Note: the PDK is modified. The flow below ran on ASAP7 with modified .lib files, in which the cells' delays, pin capacitances and power were randomly rescaled. The results are therefore not those of the original ASAP7. The other PDK files (.lef, .gds, wire RC) are unchanged.

$ cat config.mk
export PLATFORM = asap7
export DESIGN_NAME = rbm_read_master
export DESIGN_NICKNAME = d
export VERILOG_FILES = /design/src/rtl/rbm_read_master.sv
export SDC_FILE = /design/constraint.sdc
export NUM_CORES = 1
export LEC_CHECK = 0
export ABC_AREA = 1
export BUFFER_PORTS_ARGS = -buffer_cell BUFx3_ASAP7_75t_R
export CORE_MARGIN = 0.5
export CORE_UTILIZATION = 39
export CORNER = TC
export DETAILED_ROUTE_END_ITERATION = 12
export PLACE_DENSITY_LB_ADDON = 0.3
export SLEW_MARGIN = 40
export SYNTH_ARGS = -nofsm -noshare
export SYNTH_HDL_FRONTEND = slang
export SYNTH_SLANG_ARGS = --single-unit
export TC_NLDM_LIB_FILES = /design/modified/asap7sc7p5t_AO_RVT_TT_nldm_211120.lib /design/modified/asap7sc7p5t_INVBUF_RVT_TT_nldm_220122.lib /design/modified/asap7sc7p5t_OA_RVT_TT_nldm_211120.lib /design/modified/asap7sc7p5t_SIMPLE_RVT_TT_nldm_211120.lib /design/modified/asap7sc7p5t_SEQ_RVT_TT_nldm_220123.lib
$ cat constraint.sdc
# times in ps, capacitances in fF
create_clock -name clk -period 623 [get_ports clk]
set_input_delay 31.15 -clock clk [delete_from_list [all_inputs] [get_ports clk]]
set_output_delay 31.15 -clock clk [all_outputs]
set_load 2 [all_outputs]
$ cat src/rtl/rbm_read_master.sv
// rbm_read_master: Avalon-MM burstless read master with an internal
// show-ahead FIFO. A base/length/go command streams whole words from memory
// into the FIFO, which the user side pops. Outstanding reads are throttled so
// that FIFO occupancy plus reads in flight never exceeds FIFO_DEPTH.
// Optional build macro: RBM_READ_PERF_EN adds perf_busy_cycles and
// perf_stall_cycles counters.

// Occupancy invariants of the read master; kept apart from the datapath.
module rbm_read_master_chk #(
  parameter int FIFO_DEPTH      = 32,
  parameter int FIFO_DEPTH_LOG2 = 5
) (
  input logic                     clk,
  input logic                     reset,
  input logic [FIFO_DEPTH_LOG2:0] fifo_used,
  input logic [FIFO_DEPTH_LOG2:0] outstanding
);

  // FIFO never overfills and in-flight reads always have a slot reserved.
  always_ff @(posedge clk) begin
    if (!reset) begin
      assert (fifo_used <= (FIFO_DEPTH_LOG2 + 1)'(FIFO_DEPTH));
      assert (({1'b0, fifo_used} + {1'b0, outstanding}) <= (FIFO_DEPTH_LOG2 + 2)'(FIFO_DEPTH));
    end
  end

endmodule

module rbm_read_master #(
  parameter int DATAWIDTH       = 32,
  parameter int ADDRESS_WIDTH   = 32,
  parameter int FIFO_DEPTH      = 32,
  parameter int FIFO_DEPTH_LOG2 = 5
) (
  input  logic                       clk,
  input  logic                       reset,
  input  logic                       control_fixed_location,
  input  logic [ADDRESS_WIDTH-1:0]   control_read_base,
  input  logic [ADDRESS_WIDTH-1:0]   control_read_length,
  input  logic                       control_go,
  output logic                       control_done,
  output logic                       control_early_done,
  input  logic                       user_read_buffer,
  output logic [DATAWIDTH-1:0]       user_buffer_data,
  output logic                       user_data_available,
  output logic [ADDRESS_WIDTH-1:0]   master_address,
  output logic                       master_read,
  output logic [DATAWIDTH/8-1:0]     master_byteenable,
  input  logic [DATAWIDTH-1:0]       master_readdata,
  input  logic                       master_readdatavalid,
  input  logic                       master_waitrequest
`ifdef RBM_READ_PERF_EN
  ,
  output logic [31:0]                perf_busy_cycles,
  output logic [31:0]                perf_stall_cycles
`endif
);

  localparam int CW  = FIFO_DEPTH_LOG2 + 1;
  localparam int BPW = DATAWIDTH / 8;
  localparam logic [ADDRESS_WIDTH-1:0]   BPW_A      = ADDRESS_WIDTH'(BPW);
  localparam logic [ADDRESS_WIDTH-1:0]   ALIGN_MASK = ~(BPW_A - ADDRESS_WIDTH'(1));
  localparam logic [ADDRESS_WIDTH-1:0]   A_ZERO     = ADDRESS_WIDTH'(0);
  localparam logic [CW-1:0]              CNT_ONE    = CW'(1);
  localparam logic [CW-1:0]              CNT_ZERO   = CW'(0);
  localparam logic [FIFO_DEPTH_LOG2-1:0] PTR_ONE    = FIFO_DEPTH_LOG2'(1);
  localparam logic [CW:0]                DEPTH_W    = (CW + 1)'(FIFO_DEPTH);

  typedef enum logic [1:0] {
    S_IDLE  = 2'd0,
    S_READ  = 2'd1,
    S_DRAIN = 2'd2
  } state_t;

  state_t                     state_q, state_d;
  logic [ADDRESS_WIDTH-1:0]   addr_q, addr_d;
  logic [ADDRESS_WIDTH-1:0]   remaining_q, remaining_d;
  logic                       fixed_q, fixed_d;
  logic                       done_q, done_d;
  logic                       early_done_q, early_done_d;
  logic                       read_q, read_d;
  logic                       go_prev_q;
  logic [CW-1:0]              outstanding_q, outstanding_d;
  logic [CW-1:0]              used_q, used_d;
  logic [FIFO_DEPTH_LOG2-1:0] wr_ptr_q, wr_ptr_d;
  logic [FIFO_DEPTH_LOG2-1:0] rd_ptr_q, rd_ptr_d;
  logic [DATAWIDTH-1:0]       head_q, head_d;
  logic                       avail_q, avail_d;
  logic [DATAWIDTH-1:0]       mem_q [FIFO_DEPTH];

  logic go_start_s;
  logic accept_s;
  logic push_s;
  logic pop_s;

  // Rising edge of go starts a transfer; a level-held go starts only one.
  assign go_start_s = control_go & ~go_prev_q;
  assign accept_s   = read_q & ~master_waitrequest;
  // Returned data is only meaningful while a read is actually in flight.
  assign push_s     = master_readdatavalid & (outstanding_q != CNT_ZERO);
  assign pop_s      = user_read_buffer & avail_q;

  // Next-state logic for the transfer FSM, in-flight counter and FIFO.
  always_comb begin
    state_d       = state_q;
    addr_d        = addr_q;
    remaining_d   = remaining_q;
    fixed_d       = fixed_q;
    done_d        = done_q;
    early_done_d  = early_done_q;
    outstanding_d = outstanding_q;
    used_d        = used_q;
    wr_ptr_d      = wr_ptr_q;
    rd_ptr_d      = rd_ptr_q;
    head_d        = head_q;

    case (state_q)
      S_IDLE: begin
        if (go_start_s) begin
          addr_d       = control_read_base & ALIGN_MASK;
          remaining_d  = control_read_length & ALIGN_MASK;
          fixed_d      = control_fixed_location;
          done_d       = 1'b0;
          early_done_d = 1'b0;
          state_d      = S_READ;
        end else begin
          state_d = S_IDLE;
        end
      end
      S_READ: begin
        if (remaining_q == A_ZERO) begin
          early_done_d = 1'b1;
          state_d      = S_DRAIN;
        end else if (accept_s) begin
          addr_d      = fixed_q ? addr_q : (addr_q + BPW_A);
          remaining_d = remaining_q - BPW_A;
        end else begin
          state_d = S_READ;
        end
      end
      S_DRAIN: begin
        if ((outstanding_q == CNT_ZERO) && (used_q == CNT_ZERO)) begin
          done_d  = 1'b1;
          state_d = S_IDLE;
        end else begin
          state_d = S_DRAIN;
        end
      end
      default: begin
        state_d = S_IDLE;
      end
    endcase

    case ({accept_s, push_s})
      2'b10:   outstanding_d = outstanding_q + CNT_ONE;
      2'b01:   outstanding_d = outstanding_q - CNT_ONE;
      default: outstanding_d = outstanding_q;
    endcase

    case ({push_s, pop_s})
      2'b10:   used_d = used_q + CNT_ONE;
      2'b01:   used_d = used_q - CNT_ONE;
      default: used_d = used_q;
    endcase

    if (push_s) begin
      wr_ptr_d = wr_ptr_q + PTR_ONE;
    end else begin
      wr_ptr_d = wr_ptr_q;
    end

    if (pop_s) begin
      rd_ptr_d = rd_ptr_q + PTR_ONE;
    end else begin
      rd_ptr_d = rd_ptr_q;
    end

    // The head register shows the pushed word directly when it lands in an
    // otherwise-empty FIFO; otherwise it shows the stored entry at rd_ptr_d.
    if (push_s && (used_q == CW'(pop_s))) begin
      head_d = master_readdata;
    end else if (used_d != CNT_ZERO) begin
      head_d = mem_q[rd_ptr_d];
    end else begin
      head_d = head_q;
    end

    avail_d = (used_d != CNT_ZERO);

    // Registered read strobe: next-cycle value of the read/throttle equation.
    read_d = (state_d == S_READ) && (remaining_d != A_ZERO) &&
             (({1'b0, used_d} + {1'b0, outstanding_d}) < DEPTH_W);
  end

  // State and output registers with synchronous reset.
  always_ff @(posedge clk) begin
    if (reset) begin
      state_q       <= S_IDLE;
      addr_q        <= A_ZERO;
      remaining_q   <= A_ZERO;
      fixed_q       <= 1'b0;
      done_q        <= 1'b0;
      early_done_q  <= 1'b0;
      read_q        <= 1'b0;
      go_prev_q     <= 1'b0;
      outstanding_q <= CNT_ZERO;
      used_q        <= CNT_ZERO;
      wr_ptr_q      <= '0;
      rd_ptr_q      <= '0;
      head_q        <= '0;
      avail_q       <= 1'b0;
    end else begin
      state_q       <= state_d;
      addr_q        <= addr_d;
      remaining_q   <= remaining_d;
      fixed_q       <= fixed_d;
      done_q        <= done_d;
      early_done_q  <= early_done_d;
      read_q        <= read_d;
      go_prev_q     <= control_go;
      outstanding_q <= outstanding_d;
      used_q        <= used_d;
      wr_ptr_q      <= wr_ptr_d;
      rd_ptr_q      <= rd_ptr_d;
      head_q        <= head_d;
      avail_q       <= avail_d;
    end
  end

  // FIFO storage; flushing is done by the pointer/count reset.
  always_ff @(posedge clk) begin
    if (push_s) begin
      mem_q[wr_ptr_q] <= master_readdata;
    end
  end

  assign control_done        = done_q;
  assign control_early_done  = early_done_q;
  assign user_buffer_data    = head_q;
  assign user_data_available = avail_q;
  assign master_address      = addr_q;
  assign master_read         = read_q;
  assign master_byteenable   = {(DATAWIDTH/8){1'b1}};

`ifdef RBM_READ_PERF_EN
  logic [31:0] busy_q;
  logic [31:0] stall_q;

  function automatic logic [31:0] sat_inc(input logic [31:0] v);
    if (v == 32'hFFFF_FFFF) begin
      sat_inc = v;
    end else begin
      sat_inc = v + 32'd1;
    end
  endfunction

  // Saturating busy/stall counters, cleared when a transfer starts.
  always_ff @(posedge clk) begin
    if (reset) begin
      busy_q  <= 32'd0;
      stall_q <= 32'd0;
    end else if (go_start_s && (state_q == S_IDLE)) begin
      busy_q  <= 32'd0;
      stall_q <= 32'd0;
    end else begin
      busy_q  <= (state_q != S_IDLE) ? sat_inc(busy_q) : busy_q;
      stall_q <= (read_q && master_waitrequest) ? sat_inc(stall_q) : stall_q;
    end
  end

  assign perf_busy_cycles  = busy_q;
  assign perf_stall_cycles = stall_q;
`endif

  rbm_read_master_chk #(
    .FIFO_DEPTH      (FIFO_DEPTH),
    .FIFO_DEPTH_LOG2 (FIFO_DEPTH_LOG2)
  ) u_chk (
    .clk         (clk),
    .reset       (reset),
    .fifo_used   (used_q),
    .outstanding (outstanding_q)
  );

endmodule

$ cat asap7_excerpts/config.mk
# Excerpt of asap7/config.mk
# A value set with ?= is a default, which the design's own settings replace.
export DONT_USE_CELLS          = *x1p*_ASAP7* *xp*_ASAP7*
export DONT_USE_CELLS          += SDF* ICG*
export MIN_ROUTING_LAYER       ?= M2
export MIN_CLK_ROUTING_LAYER   ?= M4
export MAX_ROUTING_LAYER       ?= M7
$ cat asap7_excerpts/tech.lef
# Excerpt of asap7/lef/asap7_tech_1x_201209.lef
LAYER M2
  TYPE ROUTING ;
  DIRECTION HORIZONTAL ;
  WIDTH 0.018 ;
  PITCH 0.045 0.036 ;
END M2
LAYER M3
  TYPE ROUTING ;
  DIRECTION VERTICAL ;
  PITCH 0.036 ;
  WIDTH 0.018 ;
END M3
LAYER M4
  TYPE ROUTING ;
  DIRECTION HORIZONTAL ;
  PITCH 0.048 ;
  WIDTH 0.024 ;
END M4
LAYER M5
  TYPE ROUTING ;
  DIRECTION VERTICAL ;
  PITCH 0.048 ;
  WIDTH 0.024 ;
END M5
LAYER M6
  TYPE ROUTING ;
  DIRECTION HORIZONTAL ;
  PITCH 0.064 ;
  WIDTH 0.032 ;
END M6
LAYER M7
  TYPE ROUTING ;
  DIRECTION VERTICAL ;
  PITCH 0.064 ;
  WIDTH 0.032 ;
  TYPE ROUTING ;
  DIRECTION VERTICAL ;
END M7
# Excerpt of asap7/lef/asap7sc7p5t_28_R_1x_220121a.lef
SITE asap7sc7p5t
  CLASS CORE ;
  SIZE 0.054 BY 0.270 ;
END asap7sc7p5t
$ cat asap7_excerpts/setRC.tcl
# Excerpt of asap7/setRC.tcl
# kohm/um and fF/um, for estimates until the routed wires are extracted.
set_layer_rc -layer M2 -resistance 4.62311E-02 -capacitance 1.84542E-01
set_layer_rc -layer M3 -resistance 3.63251E-02 -capacitance 1.53955E-01
set_layer_rc -layer M4 -resistance 2.03083E-02 -capacitance 1.89434E-01
set_layer_rc -layer M5 -resistance 1.93005E-02 -capacitance 1.71593E-01
set_layer_rc -layer M6 -resistance 1.18619E-02 -capacitance 1.76146E-01
set_layer_rc -layer M7 -resistance 1.25311E-02 -capacitance 1.47030E-01
set_wire_rc -signal -resistance 3.23151E-02 -capacitance 1.73323E-01
set_wire_rc -clock -resistance 5.13971E-02 -capacitance 1.44549E-01
$ cat asap7_excerpts/modified/cells.lib
/* modified .lib (not the original values) */
/* An excerpt, not the whole library; the values are the modified ones that the flow read. Cells:
   for some kinds of gate, the type with the most total area after synthesis of the first run. It
   also covers part of the worst setup path after synthesis of the first run. Some of that path's
   arcs have their delay table, with only the index points near the path's slews and loads. Where
   several tables fit an arc's edges, the slowest sets its delay; tables that set no delay on this
   path are left out. Further tables are examples, with their first few index points only. Units and
   nominal conditions, the same in each file, are given once. Everything else is left out. */
/* /design/modified/asap7sc7p5t_AO_RVT_TT_nldm_211120.lib (modified) */
library (asap7sc7p5t_AO_RVT_TT_nldm_211120) {
  delay_model : table_lookup;
  capacitive_load_unit (1,ff);
  leakage_power_unit : "1pW";
  time_unit : "1ps";
  voltage_unit : "1V";
  nom_voltage : 0.7;
  lu_table_template (delay_template_7x7_x1) {
    variable_1 : input_net_transition;
    variable_2 : total_output_net_capacitance;
  }
  power_lut_template (power_template_7x7_x1) {
    variable_1 : input_transition_time;
    variable_2 : total_output_net_capacitance;
  }
  cell (AO21x1_ASAP7_75t_R) {
    area : 0.08748;
    leakage_power () {
      value : 154.093;
    }
    pin (Y) {
      direction : output;
      function : "(A1 * A2) + (B)";
      timing () {
        related_pin : "A1";
        timing_sense : positive_unate;
        timing_type : combinational;
        cell_fall (delay_template_7x7_x1) {
          index_1 ("5, 10, 20");
          index_2 ("0.72, 1.44, 2.88");
          values ( \
            "13.5951, 15.6912, 19.3199", \
            "14.6063, 16.705, 20.3405", \
            "16.8548, 18.9455, 22.5831" \
          );
        }
      }
      internal_power () {
        related_pin : "B";
        when : "(!A1 * !A2)";
        rise_power (power_template_7x7_x1) {
          index_1 ("5, 10, 20");
          index_2 ("0.72, 1.44, 2.88");
          values ( \
            "0.111179, 0.115639, 0.11929", \
            "0.106603, 0.110811, 0.114596", \
            "0.10212, 0.105666, 0.110442" \
          );
        }
      }
    }
    pin (A1) {
      direction : input;
      capacitance : 0.583826;
    }
    pin (A2) {
      direction : input;
      capacitance : 0.598521;
    }
    pin (B) {
      direction : input;
      capacitance : 0.599274;
    }
  }
}
/* /design/modified/asap7sc7p5t_INVBUF_RVT_TT_nldm_220122.lib (modified) */
library (asap7sc7p5t_INVBUF_RVT_TT_nldm_211120) {
  lu_table_template (delay_template_7x7_x1) {
    variable_1 : input_net_transition;
    variable_2 : total_output_net_capacitance;
  }
  cell (BUFx2_ASAP7_75t_R) {
    area : 0.0729;
    leakage_power () {
      value : 148.704;
    }
    pin (Y) {
      direction : output;
      function : "A";
    }
    pin (A) {
      direction : input;
      capacitance : 0.512908;
    }
  }
  cell (BUFx4f_ASAP7_75t_R) {
    area : 0.11664;
    pin (Y) {
      direction : output;
      function : "A";
      timing () {
        related_pin : "A";
        timing_sense : positive_unate;
        timing_type : combinational;
        cell_fall (delay_template_7x7_x1) {
          index_1 ("10, 20");
          index_2 ("2.88, 5.76, 11.52");
          values ( \
            "11.0399, 12.7105, 15.6862", \
            "13.0764, 14.7863, 17.7546" \
          );
        }
      }
    }
    pin (A) {
      direction : input;
      capacitance : 0.964022;
    }
  }
  cell (INVx1_ASAP7_75t_R) {
    area : 0.04374;
    leakage_power () {
      value : 51.6704;
    }
    pin (Y) {
      direction : output;
      function : "!A";
    }
    pin (A) {
      direction : input;
      capacitance : 0.750113;
    }
  }
  cell (INVx2_ASAP7_75t_R) {
    area : 0.05832;
    pin (Y) {
      direction : output;
      function : "!A";
      timing () {
        related_pin : "A";
        timing_sense : negative_unate;
        timing_type : combinational;
        cell_rise (delay_template_7x7_x1) {
          index_1 ("10, 20");
          index_2 ("2.88, 5.76, 11.52");
          values ( \
            "6.82431, 10.3339, 17.3068", \
            "9.03971, 12.6761, 19.5889" \
          );
        }
      }
    }
    pin (A) {
      direction : input;
      capacitance : 1.4433;
    }
  }
}
/* /design/modified/asap7sc7p5t_OA_RVT_TT_nldm_211120.lib (modified) */
library (asap7sc7p5t_OA_RVT_TT_nldm_211120) {
  lu_table_template (delay_template_7x7_x1) {
    variable_1 : input_net_transition;
    variable_2 : total_output_net_capacitance;
  }
  cell (OA21x2_ASAP7_75t_R) {
    area : 0.10206;
    leakage_power () {
      value : 288.072;
    }
    pin (Y) {
      direction : output;
      function : "(A1 * B) + (A2 * B)";
      timing () {
        related_pin : "A1";
        timing_sense : positive_unate;
        timing_type : combinational;
        cell_rise (delay_template_7x7_x1) {
          index_1 ("5, 10, 20");
          index_2 ("1.44, 2.88");
          values ( \
            "21.6659, 25.4541", \
            "23.2281, 27.0137", \
            "26.6284, 30.3565" \
          );
        }
      }
    }
    pin (A1) {
      direction : input;
      capacitance : 0.64898;
    }
    pin (A2) {
      direction : input;
      capacitance : 0.684322;
    }
    pin (B) {
      direction : input;
      capacitance : 0.670005;
    }
  }
}
/* /design/modified/asap7sc7p5t_SIMPLE_RVT_TT_nldm_211120.lib (modified) */
library (asap7sc7p5t_SIMPLE_RVT_TT_nldm_211120) {
  lu_table_template (delay_template_7x7_x1) {
    variable_1 : input_net_transition;
    variable_2 : total_output_net_capacitance;
  }
  power_lut_template (power_template_7x7_x1) {
    variable_1 : input_transition_time;
    variable_2 : total_output_net_capacitance;
  }
  cell (AND2x2_ASAP7_75t_R) {
    area : 0.08748;
    leakage_power () {
      value : 119.829;
    }
    pin (Y) {
      direction : output;
      function : "(A * B)";
      timing () {
        related_pin : "B";
        timing_sense : positive_unate;
        timing_type : combinational;
        cell_fall (delay_template_7x7_x1) {
          index_1 ("5, 10");
          index_2 ("1.44, 2.88, 5.76");
          values ( \
            "12.1649, 14.1453, 17.536", \
            "13.2467, 15.2381, 18.6269" \
          );
        }
      }
    }
    pin (A) {
      direction : input;
      capacitance : 0.483326;
    }
    pin (B) {
      direction : input;
      capacitance : 0.526322;
    }
  }
  cell (FAx1_ASAP7_75t_R) {
    area : 0.20412;
    leakage_power () {
      value : 284.333;
    }
    pin (CON) {
      direction : output;
      function : "(!A * !B) + (!A * !CI) + (!B * !CI)";
      timing () {
        related_pin : "CI";
        timing_sense : negative_unate;
        timing_type : combinational;
        when : "(!A * B)";
        cell_rise (delay_template_7x7_x1) {
          index_1 ("20, 40");
          index_2 ("1.44, 2.88, 5.76");
          values ( \
            "30.7218, 42.8216, 66.9846", \
            "37.7189, 49.8245, 73.8348" \
          );
        }
      }
    }
    pin (SN) {
      direction : output;
      function : "(A * B * !CI) + (A * !B * CI) + (!A * B * CI) + (!A * !B * !CI)";
    }
    pin (A) {
      direction : input;
      capacitance : 2.55774;
    }
    pin (B) {
      direction : input;
      capacitance : 2.79539;
    }
    pin (CI) {
      direction : input;
      capacitance : 2.09224;
    }
  }
  cell (NAND2x1_ASAP7_75t_R) {
    area : 0.08748;
    leakage_power () {
      value : 104.921;
    }
    pin (Y) {
      direction : output;
      function : "(!A) + (!B)";
    }
    pin (A) {
      direction : input;
      capacitance : 1.21793;
    }
    pin (B) {
      direction : input;
      capacitance : 1.21811;
    }
  }
  cell (NAND2x2_ASAP7_75t_R) {
    area : 0.1458;
    pin (Y) {
      direction : output;
      function : "(!A) + (!B)";
      timing () {
        related_pin : "B";
        timing_sense : negative_unate;
        timing_type : combinational;
        cell_rise (delay_template_7x7_x1) {
          index_1 ("5, 10, 20");
          index_2 ("2.88, 5.76");
          values ( \
            "9.07725, 13.7135", \
            "10.4096, 14.9935", \
            "13.1971, 17.7851" \
          );
        }
      }
    }
    pin (A) {
      direction : input;
      capacitance : 2.36412;
    }
    pin (B) {
      direction : input;
      capacitance : 2.50861;
    }
  }
  cell (NOR2x1_ASAP7_75t_R) {
    area : 0.08748;
    leakage_power () {
      value : 114.067;
    }
    pin (Y) {
      direction : output;
      function : "(!A * !B)";
      timing () {
        related_pin : "A";
        timing_sense : negative_unate;
        timing_type : combinational;
        cell_rise (delay_template_7x7_x1) {
          index_1 ("5, 10, 20");
          index_2 ("0.72, 1.44");
          values ( \
            "5.69764, 7.42002", \
            "6.6207, 8.35668", \
            "8.08626, 10.018" \
          );
        }
      }
      internal_power () {
        related_pin : "B";
        rise_power (power_template_7x7_x1) {
          index_1 ("5, 10");
          index_2 ("0.72, 1.44, 2.88");
          values ( \
            "0.301067, 0.306967, 0.311207", \
            "0.291522, 0.300601, 0.30312" \
          );
        }
      }
    }
    pin (A) {
      direction : input;
      capacitance : 1.41192;
    }
    pin (B) {
      direction : input;
      capacitance : 1.43422;
    }
  }
  cell (OR3x1_ASAP7_75t_R) {
    area : 0.08748;
    leakage_power () {
      value : 140.277;
    }
    pin (Y) {
      direction : output;
      function : "(A) + (B) + (C)";
      timing () {
        related_pin : "A";
        timing_sense : positive_unate;
        timing_type : combinational;
        cell_rise (delay_template_7x7_x1) {
          index_1 ("5, 10");
          index_2 ("0.72, 1.44");
          values ( \
            "8.64806, 10.6372", \
            "9.73726, 11.7227" \
          );
        }
      }
    }
    pin (A) {
      direction : input;
      capacitance : 0.774877;
    }
    pin (B) {
      direction : input;
      capacitance : 0.724511;
    }
    pin (C) {
      direction : input;
      capacitance : 0.724886;
    }
  }
  cell (TIEHIx1_ASAP7_75t_R) {
    area : 0.04374;
    leakage_power () {
      value : 0.94698;
    }
    pin (H) {
      direction : output;
      function : "1";
    }
  }
  cell (XOR2x2_ASAP7_75t_R) {
    area : 0.16038;
    leakage_power () {
      value : 339.799;
    }
    pin (Y) {
      direction : output;
      function : "(A * !B) + (!A * B)";
      timing () {
        related_pin : "A";
        timing_sense : negative_unate;
        timing_type : combinational;
        when : "B";
        cell_fall (delay_template_7x7_x1) {
          index_1 ("5, 10");
          index_2 ("1.44, 2.88, 5.76");
          values ( \
            "21.4473, 23.9055, 28.1397", \
            "22.7334, 25.1975, 29.4177" \
          );
        }
      }
    }
    pin (A) {
      direction : input;
      capacitance : 1.16946;
    }
    pin (B) {
      direction : input;
      capacitance : 1.23448;
    }
  }
}
/* /design/modified/asap7sc7p5t_SEQ_RVT_TT_nldm_220123.lib (modified) */
library (asap7sc7p5t_SEQ_RVT_TT_nldm_220123) {
  lu_table_template (delay_template_7x7) {
    variable_1 : input_net_transition;
    variable_2 : total_output_net_capacitance;
  }
  power_lut_template (passive_power_template_7x1) {
    variable_1 : input_transition_time;
  }
  cell (DFFHQNx1_ASAP7_75t_R) {
    area : 0.2916;
    leakage_power () {
      value : 296.361;
    }
    pin (QN) {
      direction : output;
      function : "IQN";
      timing () {
        related_pin : "CLK";
        timing_sense : non_unate;
        timing_type : rising_edge;
        cell_fall (delay_template_7x7) {
          index_1 ("5, 10, 20");
          index_2 ("2.88, 5.76, 11.52");
          values ( \
            "43.0298, 52.101, 67.162", \
            "44.2987, 53.3702, 68.4275", \
            "46.6866, 55.7604, 70.823" \
          );
        }
      }
    }
    pin (CLK) {
      direction : input;
      capacitance : 0.465241;
      internal_power () {
        when : "(!D * !QN)";
        fall_power (passive_power_template_7x1) {
          index_1 ("5, 10");
          values ( \
            "0.619744, 0.616037" \
          );
        }
      }
    }
    pin (D) {
      direction : input;
      capacitance : 0.547646;
    }
    ff (IQN,IQNN) {
      clocked_on : "CLK";
      next_state : "!D";
    }
  }
}
# results with the modified .lib
# --- Word-level counts from Yosys, hierarchy flattened ---
# Memories as Yosys holds them, arrays and structs flattened.
# Cells that the tools add are included.
totals:
  wordCells: 89
  mem_count: 1
  in_bits: 103
  ram_bits: 1024
  reg_bits: 126
  output_inout_bits: 72
mem_list:
  columns: ["name", "depth", "word_bits", "rd", "rd_clocked_by_memory_dff", "write_ports", "line_no", "source"]
  rows:
  - ["mem_q", 32, 32, 1, 0, 1, "89", "logic [DATAWIDTH-1:0] mem_q [FIFO_DEPTH];"]
classes:
  add_sub_neg: 9
  n_eq_ne: 14
  n_reduce_logical: 18
  magnitude_cmp: 1
  n_bitwise: 6
  n_mux: 26
ops:
  columns: ["op", "count"]
  rows:
  - ["$mux 32", 9]
  - ["$pmux 32 s2", 2]
  - ["$add 32x3->32 const B", 1]
  - ["$logic_not 32->1", 1]
  - ["$reduce_bool 32->1", 1]
  - ["$sub 32x3->32 const B", 1]
  - ["$pmux 6 s2", 2]
  - ["$add 6x1->6 const B", 2]
  - ["$logic_not 6->1", 2]
  - ["$ne 2x2->1 const B", 6]
  - ["$reduce_bool 6->1", 2]
  - ["$sub 6x1->6 const B", 2]
  - ["$add 5x1->5 const B", 2]
  - ["$eq 2x1->1 const B", 4]
  - ["$add 6x6->7", 1]
  - ["$lt 7x6->1 const B", 1]
  - ["$eq 2x2->1 const B", 3]
  - ["$eq 6x1->1", 1]
  - ["$mux 1", 6]
  - ["$mux 2", 3]
  - ["$pmux 2 s3", 1]
  - ["$reduce_and 3->1", 2]
  - ["$reduce_bool 2->1", 3]
  - ["$mux 5", 1]
  - ["other kinds (7)", 15]

# --- Logic depth before layout (Yosys ltp) ---
# Gate-level depths: netlist of the first run.
logic_depth:
  ltp_word: 8
  mapped_depth: 17
  mapped_depth_nobuf: 17

# --- Least setup slack after synthesis of the first run ---
# OpenSTA, ideal clock, no wires.
synth_timing:
  path_type: "flip-flop to flip-flop"
  startpoint: "register outstanding_q[1]"
  endpoint: "register head_q[10], in the netlist user_buffer_data[10]"
  n_path_buf: 1
  setup_ps: 11.9
  arrival_time_ps: 294.6
  stages_incl_launch_ff: 17
  slack_ps: 316.5
  path_cell_list: "DFFHQNx1 AND2x4 AND2x2 AOI21x1 NOR2x2 FAx1 INVx1 AND5x1 NOR2x1 XOR2x2 INVx2 NOR2x2 NAND2x2 INVx4 BUFx4f AO21x1 NOR2x1"
synth_between:
  elab_chain_len: 6
  elab_cells_between_ends: 9
synth_rtl:
  columns: ["element", "line_no", "source"]
  rows:
  - ["start: declaration", "83", "logic [CW-1:0] outstanding_q, outstanding_d;"]
  - ["start signal: assignment", "221", "outstanding_q <= outstanding_d;"]
  - ["$reduce_bool 6->1 (*)", "100", "assign push_s = master_readdatavalid & (outstanding_q != CNT_ZERO);"]
  - ["$and 1x1->1 (*)", "100", null]
  - ["$eq 2x1->1 / $eq 2x2->1 (equally long branches)", "160", "case ({push_s, pop_s})"]
  - ["$pmux 6 s2", "160", null]
  - ["$reduce_bool 6->1", "182", "end else if (used_d != CNT_ZERO) begin"]
  - ["$reduce_bool 2->1 (no source line)", null, null]
  - ["end signal: assignment", "210", "head_q <= '0;"]
  - ["end signal: assignment", "225", "head_q <= head_d;"]
  - ["end: declaration", "87", "logic [DATAWIDTH-1:0] head_q, head_d;"]
# Mark *: on every way between the ends. The rest lies on a longest branch, timed or not.
# A chain may end at the register's enable or synchronous reset.

# --- Worst setup path after layout of the first run ---
layout_timing:
  startpoint: "register avail_q, in the netlist user_data_available"
  endpoint: "register head_q[20], in the netlist user_buffer_data[20]"
layout_between:
  elab_chain_len: 5
  elab_cells_between_ends: 12
layout_rtl:
  columns: ["element", "line_no", "source"]
  rows:
  - ["start: declaration", "88", "logic avail_q, avail_d;"]
  - ["start signal: assignment", "226", "avail_q <= avail_d;"]
  - ["$and 1x1->1 (*)", "101", "assign pop_s = user_read_buffer & avail_q;"]
  - ["$mux 5 (tied with other cells)", "172", "if (pop_s) begin"]
  - ["$mem_v2 32x32 / $pmux 6 s2 (equally long branches)", null, null]
  - ["$mux 32 / $reduce_bool 6->1 (equally long branches)", "182", null]
  - ["$mux 32 / $reduce_bool 2->1 (equally long branches)", null, null]
# Mark *: on every way between the ends. The rest lies on a longest branch, timed or not. The select of a mux whose other input is x is not followed.

# --- Use of the excerpt's cells after synthesis of the first run ---
synth_cells_by_type:
  columns: ["cell", "count", "area_um2"]
  rows:
  - ["DFFHQNx1", 1148, 334.757]
  - ["NOR2x1", 1308, 114.424]
  - ["AO21x1", 1089, 95.266]
  - ["AND2x2", 499, 43.653]
  - ["BUFx2", 541, 39.439]
  - ["INVx1", 684, 29.918]
  - ["OA21x2", 196, 20.004]
  - ["NAND2x1", 96, 8.398]
  - ["OR3x1", 49, 4.287]
  - ["XOR2x2", 22, 3.528]
  - ["NAND2x2", 11, 1.604]
  - ["BUFx4f", 12, 1.400]
  - ["FAx1", 2, 0.408]
  - ["INVx2", 4, 0.233]
  - ["TIEHIx1", 1, 0.044]
  - ["types not in the excerpt (28)", 1231, 160.380]
  - ["all cells", 6893, 857.741]

# --- Worst setup path after synthesis of the first run, arc by arc ---
# OpenSTA, ideal clock, no wires.
synth_path_start:
  path_type: "flip-flop to flip-flop"
  launch_clk_at_ps: 0.0
synth_arcs:
  columns: ["cell", "pins", "edge_in_out", "input_transition_ps", "load_cap_fF", "cell_delay_ps"]
  rows:
  - ["DFFHQNx1", "CLK->QN", "rise->fall", 0.0, 4.08, 45.5]
  - ["AND2x4", "B->Y", "fall->fall", 31.0, 2.15, 16.8]
  - ["AND2x2", "B->Y", "fall->fall", 5.8, 1.01, 11.7]
  - ["AOI21x1", "A2->Y", "fall->rise", 5.5, 6.10, 21.6]
  - ["NOR2x2", "B->Y", "rise->fall", 40.5, 8.17, 18.5]
  - ["FAx1", "CI->CON", "fall->rise", 21.6, 2.49, 40.2]
  - ["INVx1", "A->Y", "rise->fall", 66.5, 2.26, 16.2]
  - ["AND5x1", "D->Y", "fall->fall", 18.3, 1.43, 18.7]
  - ["NOR2x1", "B->Y", "fall->rise", 8.9, 1.07, 6.5]
  - ["XOR2x2", "A->Y", "rise->fall", 8.5, 2.87, 24.8]
  - ["INVx2", "A->Y", "fall->rise", 13.7, 5.14, 10.4]
  - ["NOR2x2", "A->Y", "rise->fall", 15.2, 2.51, 8.4]
  - ["NAND2x2", "B->Y", "fall->rise", 9.1, 3.35, 10.9]
  - ["INVx4", "A->Y", "rise->fall", 17.1, 8.46, 8.9]
  - ["BUFx4f", "A->Y", "fall->fall", 10.9, 5.75, 12.9]
  - ["AO21x1", "A1->Y", "fall->fall", 8.1, 1.41, 16.2]
  - ["NOR2x1", "A->Y", "fall->rise", 9.9, 0.55, 6.2]
synth_capture:
  arrival_time_ps: 294.6
  required_time_ps: 611.1
  slack_ps: 316.5

# results with the modified .lib
==> flow_summary_export.csv, run 1 <==
group,metric,value,unit
critical_path,reg2reg_to,"user_buffer_data[20]",
clocking,cts_resized,0,
placed_design,gp_congestion,0.5501,
clocking,numCtsBuffers,68,
detailed_routing,wl_m4,1.931,mm
floorplanning,design.portCount,175,
status,result_of_the_run,"finished, final reports clean",
finish,final_net_count,6888,
floorplanning,die_width,47.90,um
timing,setup_total_negative_slack,0,ps
critical_path,critPathSlowestCell,"DFFHQNx1",
synthesis,seq_area_frac_synth,0.3903,
critical_path,rrSetupSlack,193,ps
critical_path,crit_path_start_kind,"flip-flop",
placed_design,placement.io_buffers,164,
floorplanning,die_area,0.002294,sq mm
detailed_routing,initial_drt_markers,1215,
critical_path,critical_path.max_stage_delay,38,ps
finish,finish.instance_area,907.4,sq um
detailed_routing,length_of_routed_m3_wiring,10.09,mm
timing,clock-skew-final,7.446,ps
critical_path,endpoint_kind,"flip-flop",
timing,final_period_minus_worst_setup_slack,430.4,ps
critical_path,worst-endpoint-required,664,ps
clocking,clock_path_buffers,3,
detailed_routing,routed_wire_length_per_instance,2.892,um
pwr,cellPowerDensity,9115,mW/mm^2
finish,fill_cells,10100,
synthesis,area_share_of_the_leading_cell_type_in_the_synthesized_netlist,0.3903,
detailed_routing,detail_route.drc_violations,0,
synthesis,synth.lib_cells_used.distinct,43,
timing,maxSlewViolCount,0,
synthesis,synth_largest_area_cell,"DFFHQNx1",
critical_path,rr_startpoint,"user_data_available",
floorplanning,rows,173,
min_path,worst_hold_path_type,"input port to flip-flop",
pwr,leakage,1046,nW
clocking,cts_num_sinks,1148,
grt,grt_overflow,0,
critical_path,crit_path_cell_trace,"INVx2, AND3x1, NOR2x1, BUFx3, BUFx10, BUFx24, NOR2x1, AOI21x1, OA21x2, AOI21x1, NAND2x1, AOI21x1, NOR2x1, AOI21x1, NOR2x1, NOR2x1",
detailed_routing,vias,57767,
clocking,tritoncts,"done",
flow_run,maxcap_violations,0,
critical_path,timing_worst_setup_path_type,"flip-flop to flip-flop",
clocking,clock_tree.root_cell,"BUFx16f",
min_path,timing.hold.worst.start,"master_readdata[1]",
detailed_routing,wl_m2,8.700,mm
grt,grt_start_max_net_pins,123,
detailed_routing,drt_wl_total,21.02,mm
min_path,whs_endpoint,"mem_q[24][1]",
floorplanning,placeableCoreArea,0.002187,sq mm
critical_path,cell_type_with_the_highest_occurrence_count_on_the_critical_path,"NOR2x1",
grt,first_global_vias,50373,
placed_design,dpl-instance-area,853.8,sq um
synthesis,async_reset_ff_frac,0,
clocking,clkSlewWorstSetupHoldPaths,15,ps
detailed_routing,firstDrtPassIters,5,
synthesis,syn-mean-instance-area,0.1244,sq um
synthesis,synth_top_flop_cell,"DFFHQNx1",
placed_design,placement.setup.worst_slack,206.7,ps
finish,area_delta_synth_final,5.786,%
detailed_routing,highest_signal_layer,"M5",
synthesis,synth-seq-cells,1148,
critical_path,critical_path.max_fanout,91,
synthesis,synth_area_leaders,"DFFHQNx1 (39%), NOR2x1 (13%), AO21x1 (11%)",
placed_design,detailedPlacementHpwl,12.47,mm
synthesis,syn-cell-area,857.7,sq um
pwr,irDropWorstVdd,4.722,mV
clocking,htree_num_levels,3,
grt,global_route.usage.total,0.1070,
critical_path,rr_worst_depth,16,
timing,period_share,0.6908,
finish,n_antenna_cell,0,
timing,finalSetupViolCount,0,
timing,post_route_setup_slack,192.6,ps
finish,drive_gt1_frac,0.1945,
grt,wire_length_of_the_first_global_routing_pass,30.63,mm
detailed_routing,antenna_violating_nets_left,0,
timing,worst_slew_pin_slew,250.9,ps
detailed_routing,routed_via_density,7.949,
timing,max_freq,2.323,GHz
min_path,worstHoldPathCells,3,
synthesis,yosysWarnings,1,
timing,slew-limit-headroom,0.2160,
critical_path,worst-endpoint-arrival,471,ps
timing,hold_viol_final,0,
floorplanning,start_util,0.3922,
clocking,clock_latency,55,ps
synthesis,post_synth_inst_count,6893,
floorplanning,die_h,47.90,um
timing,grt_setup_unrepaired,"false",
-- layout by cell type, fill, tap and decap left out, types with 10 or more instances in the layout --
cell type,Yosys,routed
AOI21x1,456,456
NOR3x1,10,10
AOI211x1,312,312
BUFx6f,5,40
DFFHQNx1,1148,1148
OA21x2,196,196
BUFx4f,12,13
BUFx10,0,10
BUFx2,541,148
NAND2x1,96,96
AO21x1,1089,1089
INVx2,4,18
AO221x1,81,81
NOR2x1,1308,1308
INVx1,684,680
BUFx24,0,71
AND2x2,499,499
NAND2x2,11,11
BUFx3,66,217
OR3x1,49,49
AND4x1,17,17
XOR2x2,22,22
BUFx16f,0,29
AOI22x1,51,51
AND3x1,178,178
-- cells by family (layout without fill, tap and decap cells) --
family	after synthesis	after routing	share of synthesized area
AOI/OAI and AO/OA	2210	2210	0.2867
and+or+nand+nor	2193	2193	0.2274
other	2	6	0.0001020
adders and majority gates	2	2	0.0004759
buffers and inverters	1315	1252	0.09067
DFF	1148	1148	0.3903
xor gates and xnor gates	23	23	0.004301
-- registers in the layout (all words and copies together), names as in the netlist --
register             count
state_q                  2
mem_q                 1024
user_buffer_data        32
fixed_q                  1
rd_ptr_q                 5
wr_ptr_q                 5
control_early_done       1
go_prev_q                1
user_data_available      1
outstanding_q            6
used_q                   6
remaining_q             32
master_read              1
control_done             1
master_address          30
-- routing by layer --
metal / global-route usage / vias up
M5: 0.01145 / 0
M3: 0.2189 / 2855
M1: - / 22235
M2: 0.2643 / 32442
M7: 0 / -
M6: 0 / 0
M4: 0.02441 / 235
-- repair_timing --
action	CTS	global route
hold endpoints to repair	570	0
hold buffers	138	0
setup buffers	0	0
-- cell type report --
cell class / count / area, sq um / share of cell area
tie: 6 / 0.2624 / 0.0002892
timing repair buffer: 441 / 48.46 / 0.05341
clock buffer: 97 / 33.56 / 0.03699
inverter: 690 / 30.43 / 0.03353
multi-input combinational: 4428 / 445.1 / 0.4906
sequential: 1148 / 334.8 / 0.3689
clock inverter: 24 / 2.143 / 0.002362
tap: 433 / 12.63 / 0.01392
-- how the worst max path moves through the flow --
stage                                   start  depth (start not counted)  slack (ps)              endpoint
after CTS                    outstanding_q[1]                         15         206  user_buffer_data[22]
after global placement       outstanding_q[2]                         15         209  user_buffer_data[22]
after detailed placement     outstanding_q[1]                         15         207  user_buffer_data[22]
final                     user_data_available                         16         193  user_buffer_data[20]
after global routing         outstanding_q[1]                         15         183  user_buffer_data[23]
after floorplan              outstanding_q[1]                         16         317  user_buffer_data[10]
-- critical path, delay by kind of cell (launching register included) --
family	cells	cell delay [ps]
compound gates	5	73
flops	1	38
buf+inv	4	82
simple gates	7	130
-- per-stage QoR --
stage / total power, mW / hold slack [ps] / utilization / std cells
2_1_floorplan: 5.721 / 34.09 / - / 6897
3_3_place_gp: 6.003 / 42.20 / 0.3881 / 6964
3_5_place_dp: 6.057 / 42.22 / 0.3904 / 6981
4_1_cts: 8.259 / 0.3953 / 0.4113 / 7240
5_1_grt: 8.486 / 6.308 / 0.4149 / 7267
6_report: 8.270 / 9.165 / 0.4149 / 7267
-- report_power, final --
| part | total [mW] | internal [mW] | switching, mW |
|---|---|---|---|
| Sequential | 3.08 | 2.87 | 0.210 |
| Clock | 2.21 | 1.41 | 0.797 |
| Combinational | 2.98 | 1.25 | 1.73 |
| Total | 8.27 | 5.53 | 2.74 |
-- synth_stat cells, types with 8 or more instances --
library cell  number
NOR2x1          1308
DFFHQNx1        1148
AO21x1          1089
INVx1            684
BUFx2            541
AND2x2           499
AOI21x1          456
AOI211x1         312
OA21x2           196
AND3x1           178
NAND2x1           96
AO221x1           81
BUFx3             66
AOI22x1           51
OR3x1             49
XOR2x2            22
AND4x1            17
BUFx4f            12
NAND2x2           11
NOR3x1            10
OA211x2            9
NOR2x2             8
Note: power is estimated with default switching activity, not from simulation.
==> inputs of run 2 (changes only) <==
- clock period: 623 -> 380 ps (I/O delays scaled with it)
# results with the modified .lib
==> run 2 against run 1 <==
Net effect: die area unchanged; worst hold slack improved by 2.7 ps; first-iteration DRC count fell by 5.4%; sequential cell count unchanged; non-clock buffer count grew 245; setup slack got worse by 170 ps; critical path type unchanged; largest cell class unchanged.
==> flow_summary_export.csv, run 2 (same netlist as run 1, synthesis figures left out) <==
group,metric,value,unit
finish,drive_gt1_frac,0.2228,
timing,clock-skew-final,7.792,ps
placed_design,placement.io_buffers,164,
clocking,clock_tree.root_cell,"BUFx16f",
timing,max_freq,2.806,GHz
clocking,htree_num_levels,3,
critical_path,rr_worst_depth,16,
pwr,sw_frac_of_total,0.3359,
timing,setup_total_negative_slack,0,ps
pwr,share_seq_of_total_power,0.367,
grt,wire_length_of_the_first_global_routing_pass,32.07,mm
timing,grt_setup_unrepaired,"false",
detailed_routing,routed_via_density,7.931,
detailed_routing,routed_wire_length_per_instance,2.944,um
finish,mostFrequentLayoutCell,"NOR2x1",
timing,finalSetupViolCount,0,
critical_path,worst-endpoint-arrival,398,ps
timing,slew-limit-headroom,0.4796,
clocking,cts_num_sinks,1148,
placed_design,gp_congestion,0.5675,
timing,maxSlewViolCount,0,
pwr,internal-power,9.135,mW
floorplanning,design.portCount,175,
grt,first_global_vias,52194,
critical_path,rr_startpoint,"outstanding_q[1]",
floorplanning,die_area,0.002294,sq mm
grt,grt_most_used_layer,"M2",
clocking,clock_latency,57,ps
grt,grt_start_max_net_pins,59,
pwr,combinational_power_share,0.362,
clocking,cts_resized,0,
clocking,clock_path_buffers,3,
finish,fill_cells,10401,
critical_path,endpoint_kind,"flip-flop",
flow_run,maxcap_violations,0,
timing,worst_slew_pin_slew,166.5,ps
floorplanning,die_h,47.90,um
critical_path,cp_num_buf_inv,4,
critical_path,worst-endpoint-required,422,ps
finish,final_net_count,7133,
clocking,numCtsBuffers,68,
min_path,timing.hold.worst.start,"reset",
floorplanning,start_util,0.3922,
critical_path,worst_path_dominant_cell_family,"simple AND/OR/NAND/NOR gates",
finish,largest-register,"mem_q",
min_path,worst_hold_path_type,"input port to flip-flop",
pwr,proportion_of_power_drawn_by_the_clock_network,0.271,
finish,number_of_flip_flops_in_the_largest_register,1024,
floorplanning,die_width,47.90,um
timing,period_share,0.9378,
detailed_routing,initial_drt_markers,1149,
status,result_of_the_run,"finished, final reports clean",
floorplanning,placeableCoreArea,0.002187,sq mm
grt,gr-usage-m2,0.2822,
placed_design,detailedPlacementHpwl,13.57,mm
pwr,cellPowerDensity,14930,mW/mm^2
min_path,whs_endpoint,"master_address[27]",
detailed_routing,detail_route.drc_violations,0,
grt,gr_layer_usage_m3,0.2265,
clocking,tritoncts,"done",
clocking,clkSlewWorstSetupHoldPaths,11,ps
critical_path,rrSetupSlack,24,ps
floorplanning,rows,173,
pwr,power.switching,4.621,mW
detailed_routing,vias,59608,
pwr,leakage,1055,nW
critical_path,critPathSlowestCell,"DFFHQNx1",
timing,final_period_minus_worst_setup_slack,356.4,ps
critical_path,reg2reg_to,"user_buffer_data[10]",
pwr,irDropWorstVdd,6.769,mV
detailed_routing,drt_wl_total,22.13,mm
timing,fin_hold_ws,11.84,ps
critical_path,crit_path_cell_trace,"AND2x4, AND2x2, AOI21x1, NOR2x2, FAx1, INVx1, AND5x1, NOR2x1, XOR2x2, INVx2, NOR2x2, NAND2x2, INVx4, BUFx3, AO21x1, NOR2x1",
min_path,worstHoldPathCells,4,
critical_path,critical_path.max_stage_delay,49,ps
finish,n_antenna_cell,0,
critical_path,crit_path_start_kind,"flip-flop",
finish,ff_latch_area,334.8,sq um
timing,hold_viol_final,0,
finish,area_delta_synth_final,7.403,%
grt,grt_overflow,0,
finish,commonest_cells_after_routing_fill_and_taps_aside,"NOR2x1 (1308), DFFHQNx1 (1148), AO21x1 (1089), INVx1 (680), AND2x2 (499)",
detailed_routing,firstDrtPassIters,4,
detailed_routing,antenna_violating_nets_left,0,
grt,global_route.usage.total,0.1125,
critical_path,critical_path.max_fanout,19,
grt,use_m4,0.02505,
clocking,postCtsSetupRepairBufs,0,
finish,multi_input_comb_area,445.1,sq um
critical_path,timing_worst_setup_path_type,"flip-flop to flip-flop",
[run 2: cell types whose count changed in the layout (fill, tap and decap cells not counted), sizes merged]
cell     delta
BUF       +244
INV         +3
CKINVDC     +2
[run 2: per-layer routing]
metal / wire (um) / vias up
M3: 10530 / 3176
M5: 283 / 0
M1: - / 22729
M7: 0 / -
M4: 2154 / 211
M6: 0 / 0
M2: 9166 / 33492
[run 2: what timing repair did]
item | CTS | global route
endpoints found under the setup margin | 0 | 0
hold endpoints to repair | 1097 | 0
hold buffers | 303 | 0
[run 2: tightest hold or removal path, stage by stage]
cell and delay (ps):
BUFx2 8, BUFx3 10, BUFx3 26, AOI21x1 10
[run 2: how the worst max path moves through the flow]
stage               slack, ps             start                    to  cells after the start
floorplan                  74  outstanding_q[1]  user_buffer_data[10]                     16
global placement           36  outstanding_q[1]  user_buffer_data[28]                     16
detailed placement         37  outstanding_q[1]  user_buffer_data[28]                     16
CTS                        33  outstanding_q[1]  user_buffer_data[28]                     16
global route               13  outstanding_q[1]  user_buffer_data[10]                     16
finish                     24  outstanding_q[1]  user_buffer_data[10]                     16
[run 2: power groups by stage]
stage	logic, mW	registers [mW]	clock network, mW
after CTS	4.97	5.06	3.74
after floorplan	4.29	5.09	0
after global placement	4.87	5.13	0
after global routing	5.18	5.07	3.84
final	4.98	5.05	3.73
after detailed placement	4.88	5.14	0
[run 2: layout make-up]
| class | instances | area share |
|---|---|---|
| tie | 6 | 0.0002849 |
| inverter | 690 | 0.03303 |
| multi-input combinational | 4428 | 0.4832 |
| tap | 433 | 0.01371 |
| timing repair buffer | 686 | 0.06598 |
| sequential | 1148 | 0.3634 |
| clock inverter | 29 | 0.003482 |
| clock buffer | 96 | 0.03695 |
[run 2: metrics by stage]
step | util | setup slack [ps] | cell area [sq um] | cells | power [mW]
2_1_floorplan | - | 73.51 | 857.9 | 6897 | 9.378
3_5_place_dp | 0.3941 | 36.85 | 861.9 | 7088 | 10.02
6_report | 0.4213 | 23.65 | 921.2 | 7516 | 13.76
5_1_grt | 0.4213 | 13.33 | 921.2 | 7516 | 14.09
4_1_cts | 0.4213 | 32.85 | 921.2 | 7516 | 13.78
3_3_place_gp | 0.3941 | 35.78 | 861.9 | 7088 | 10.01
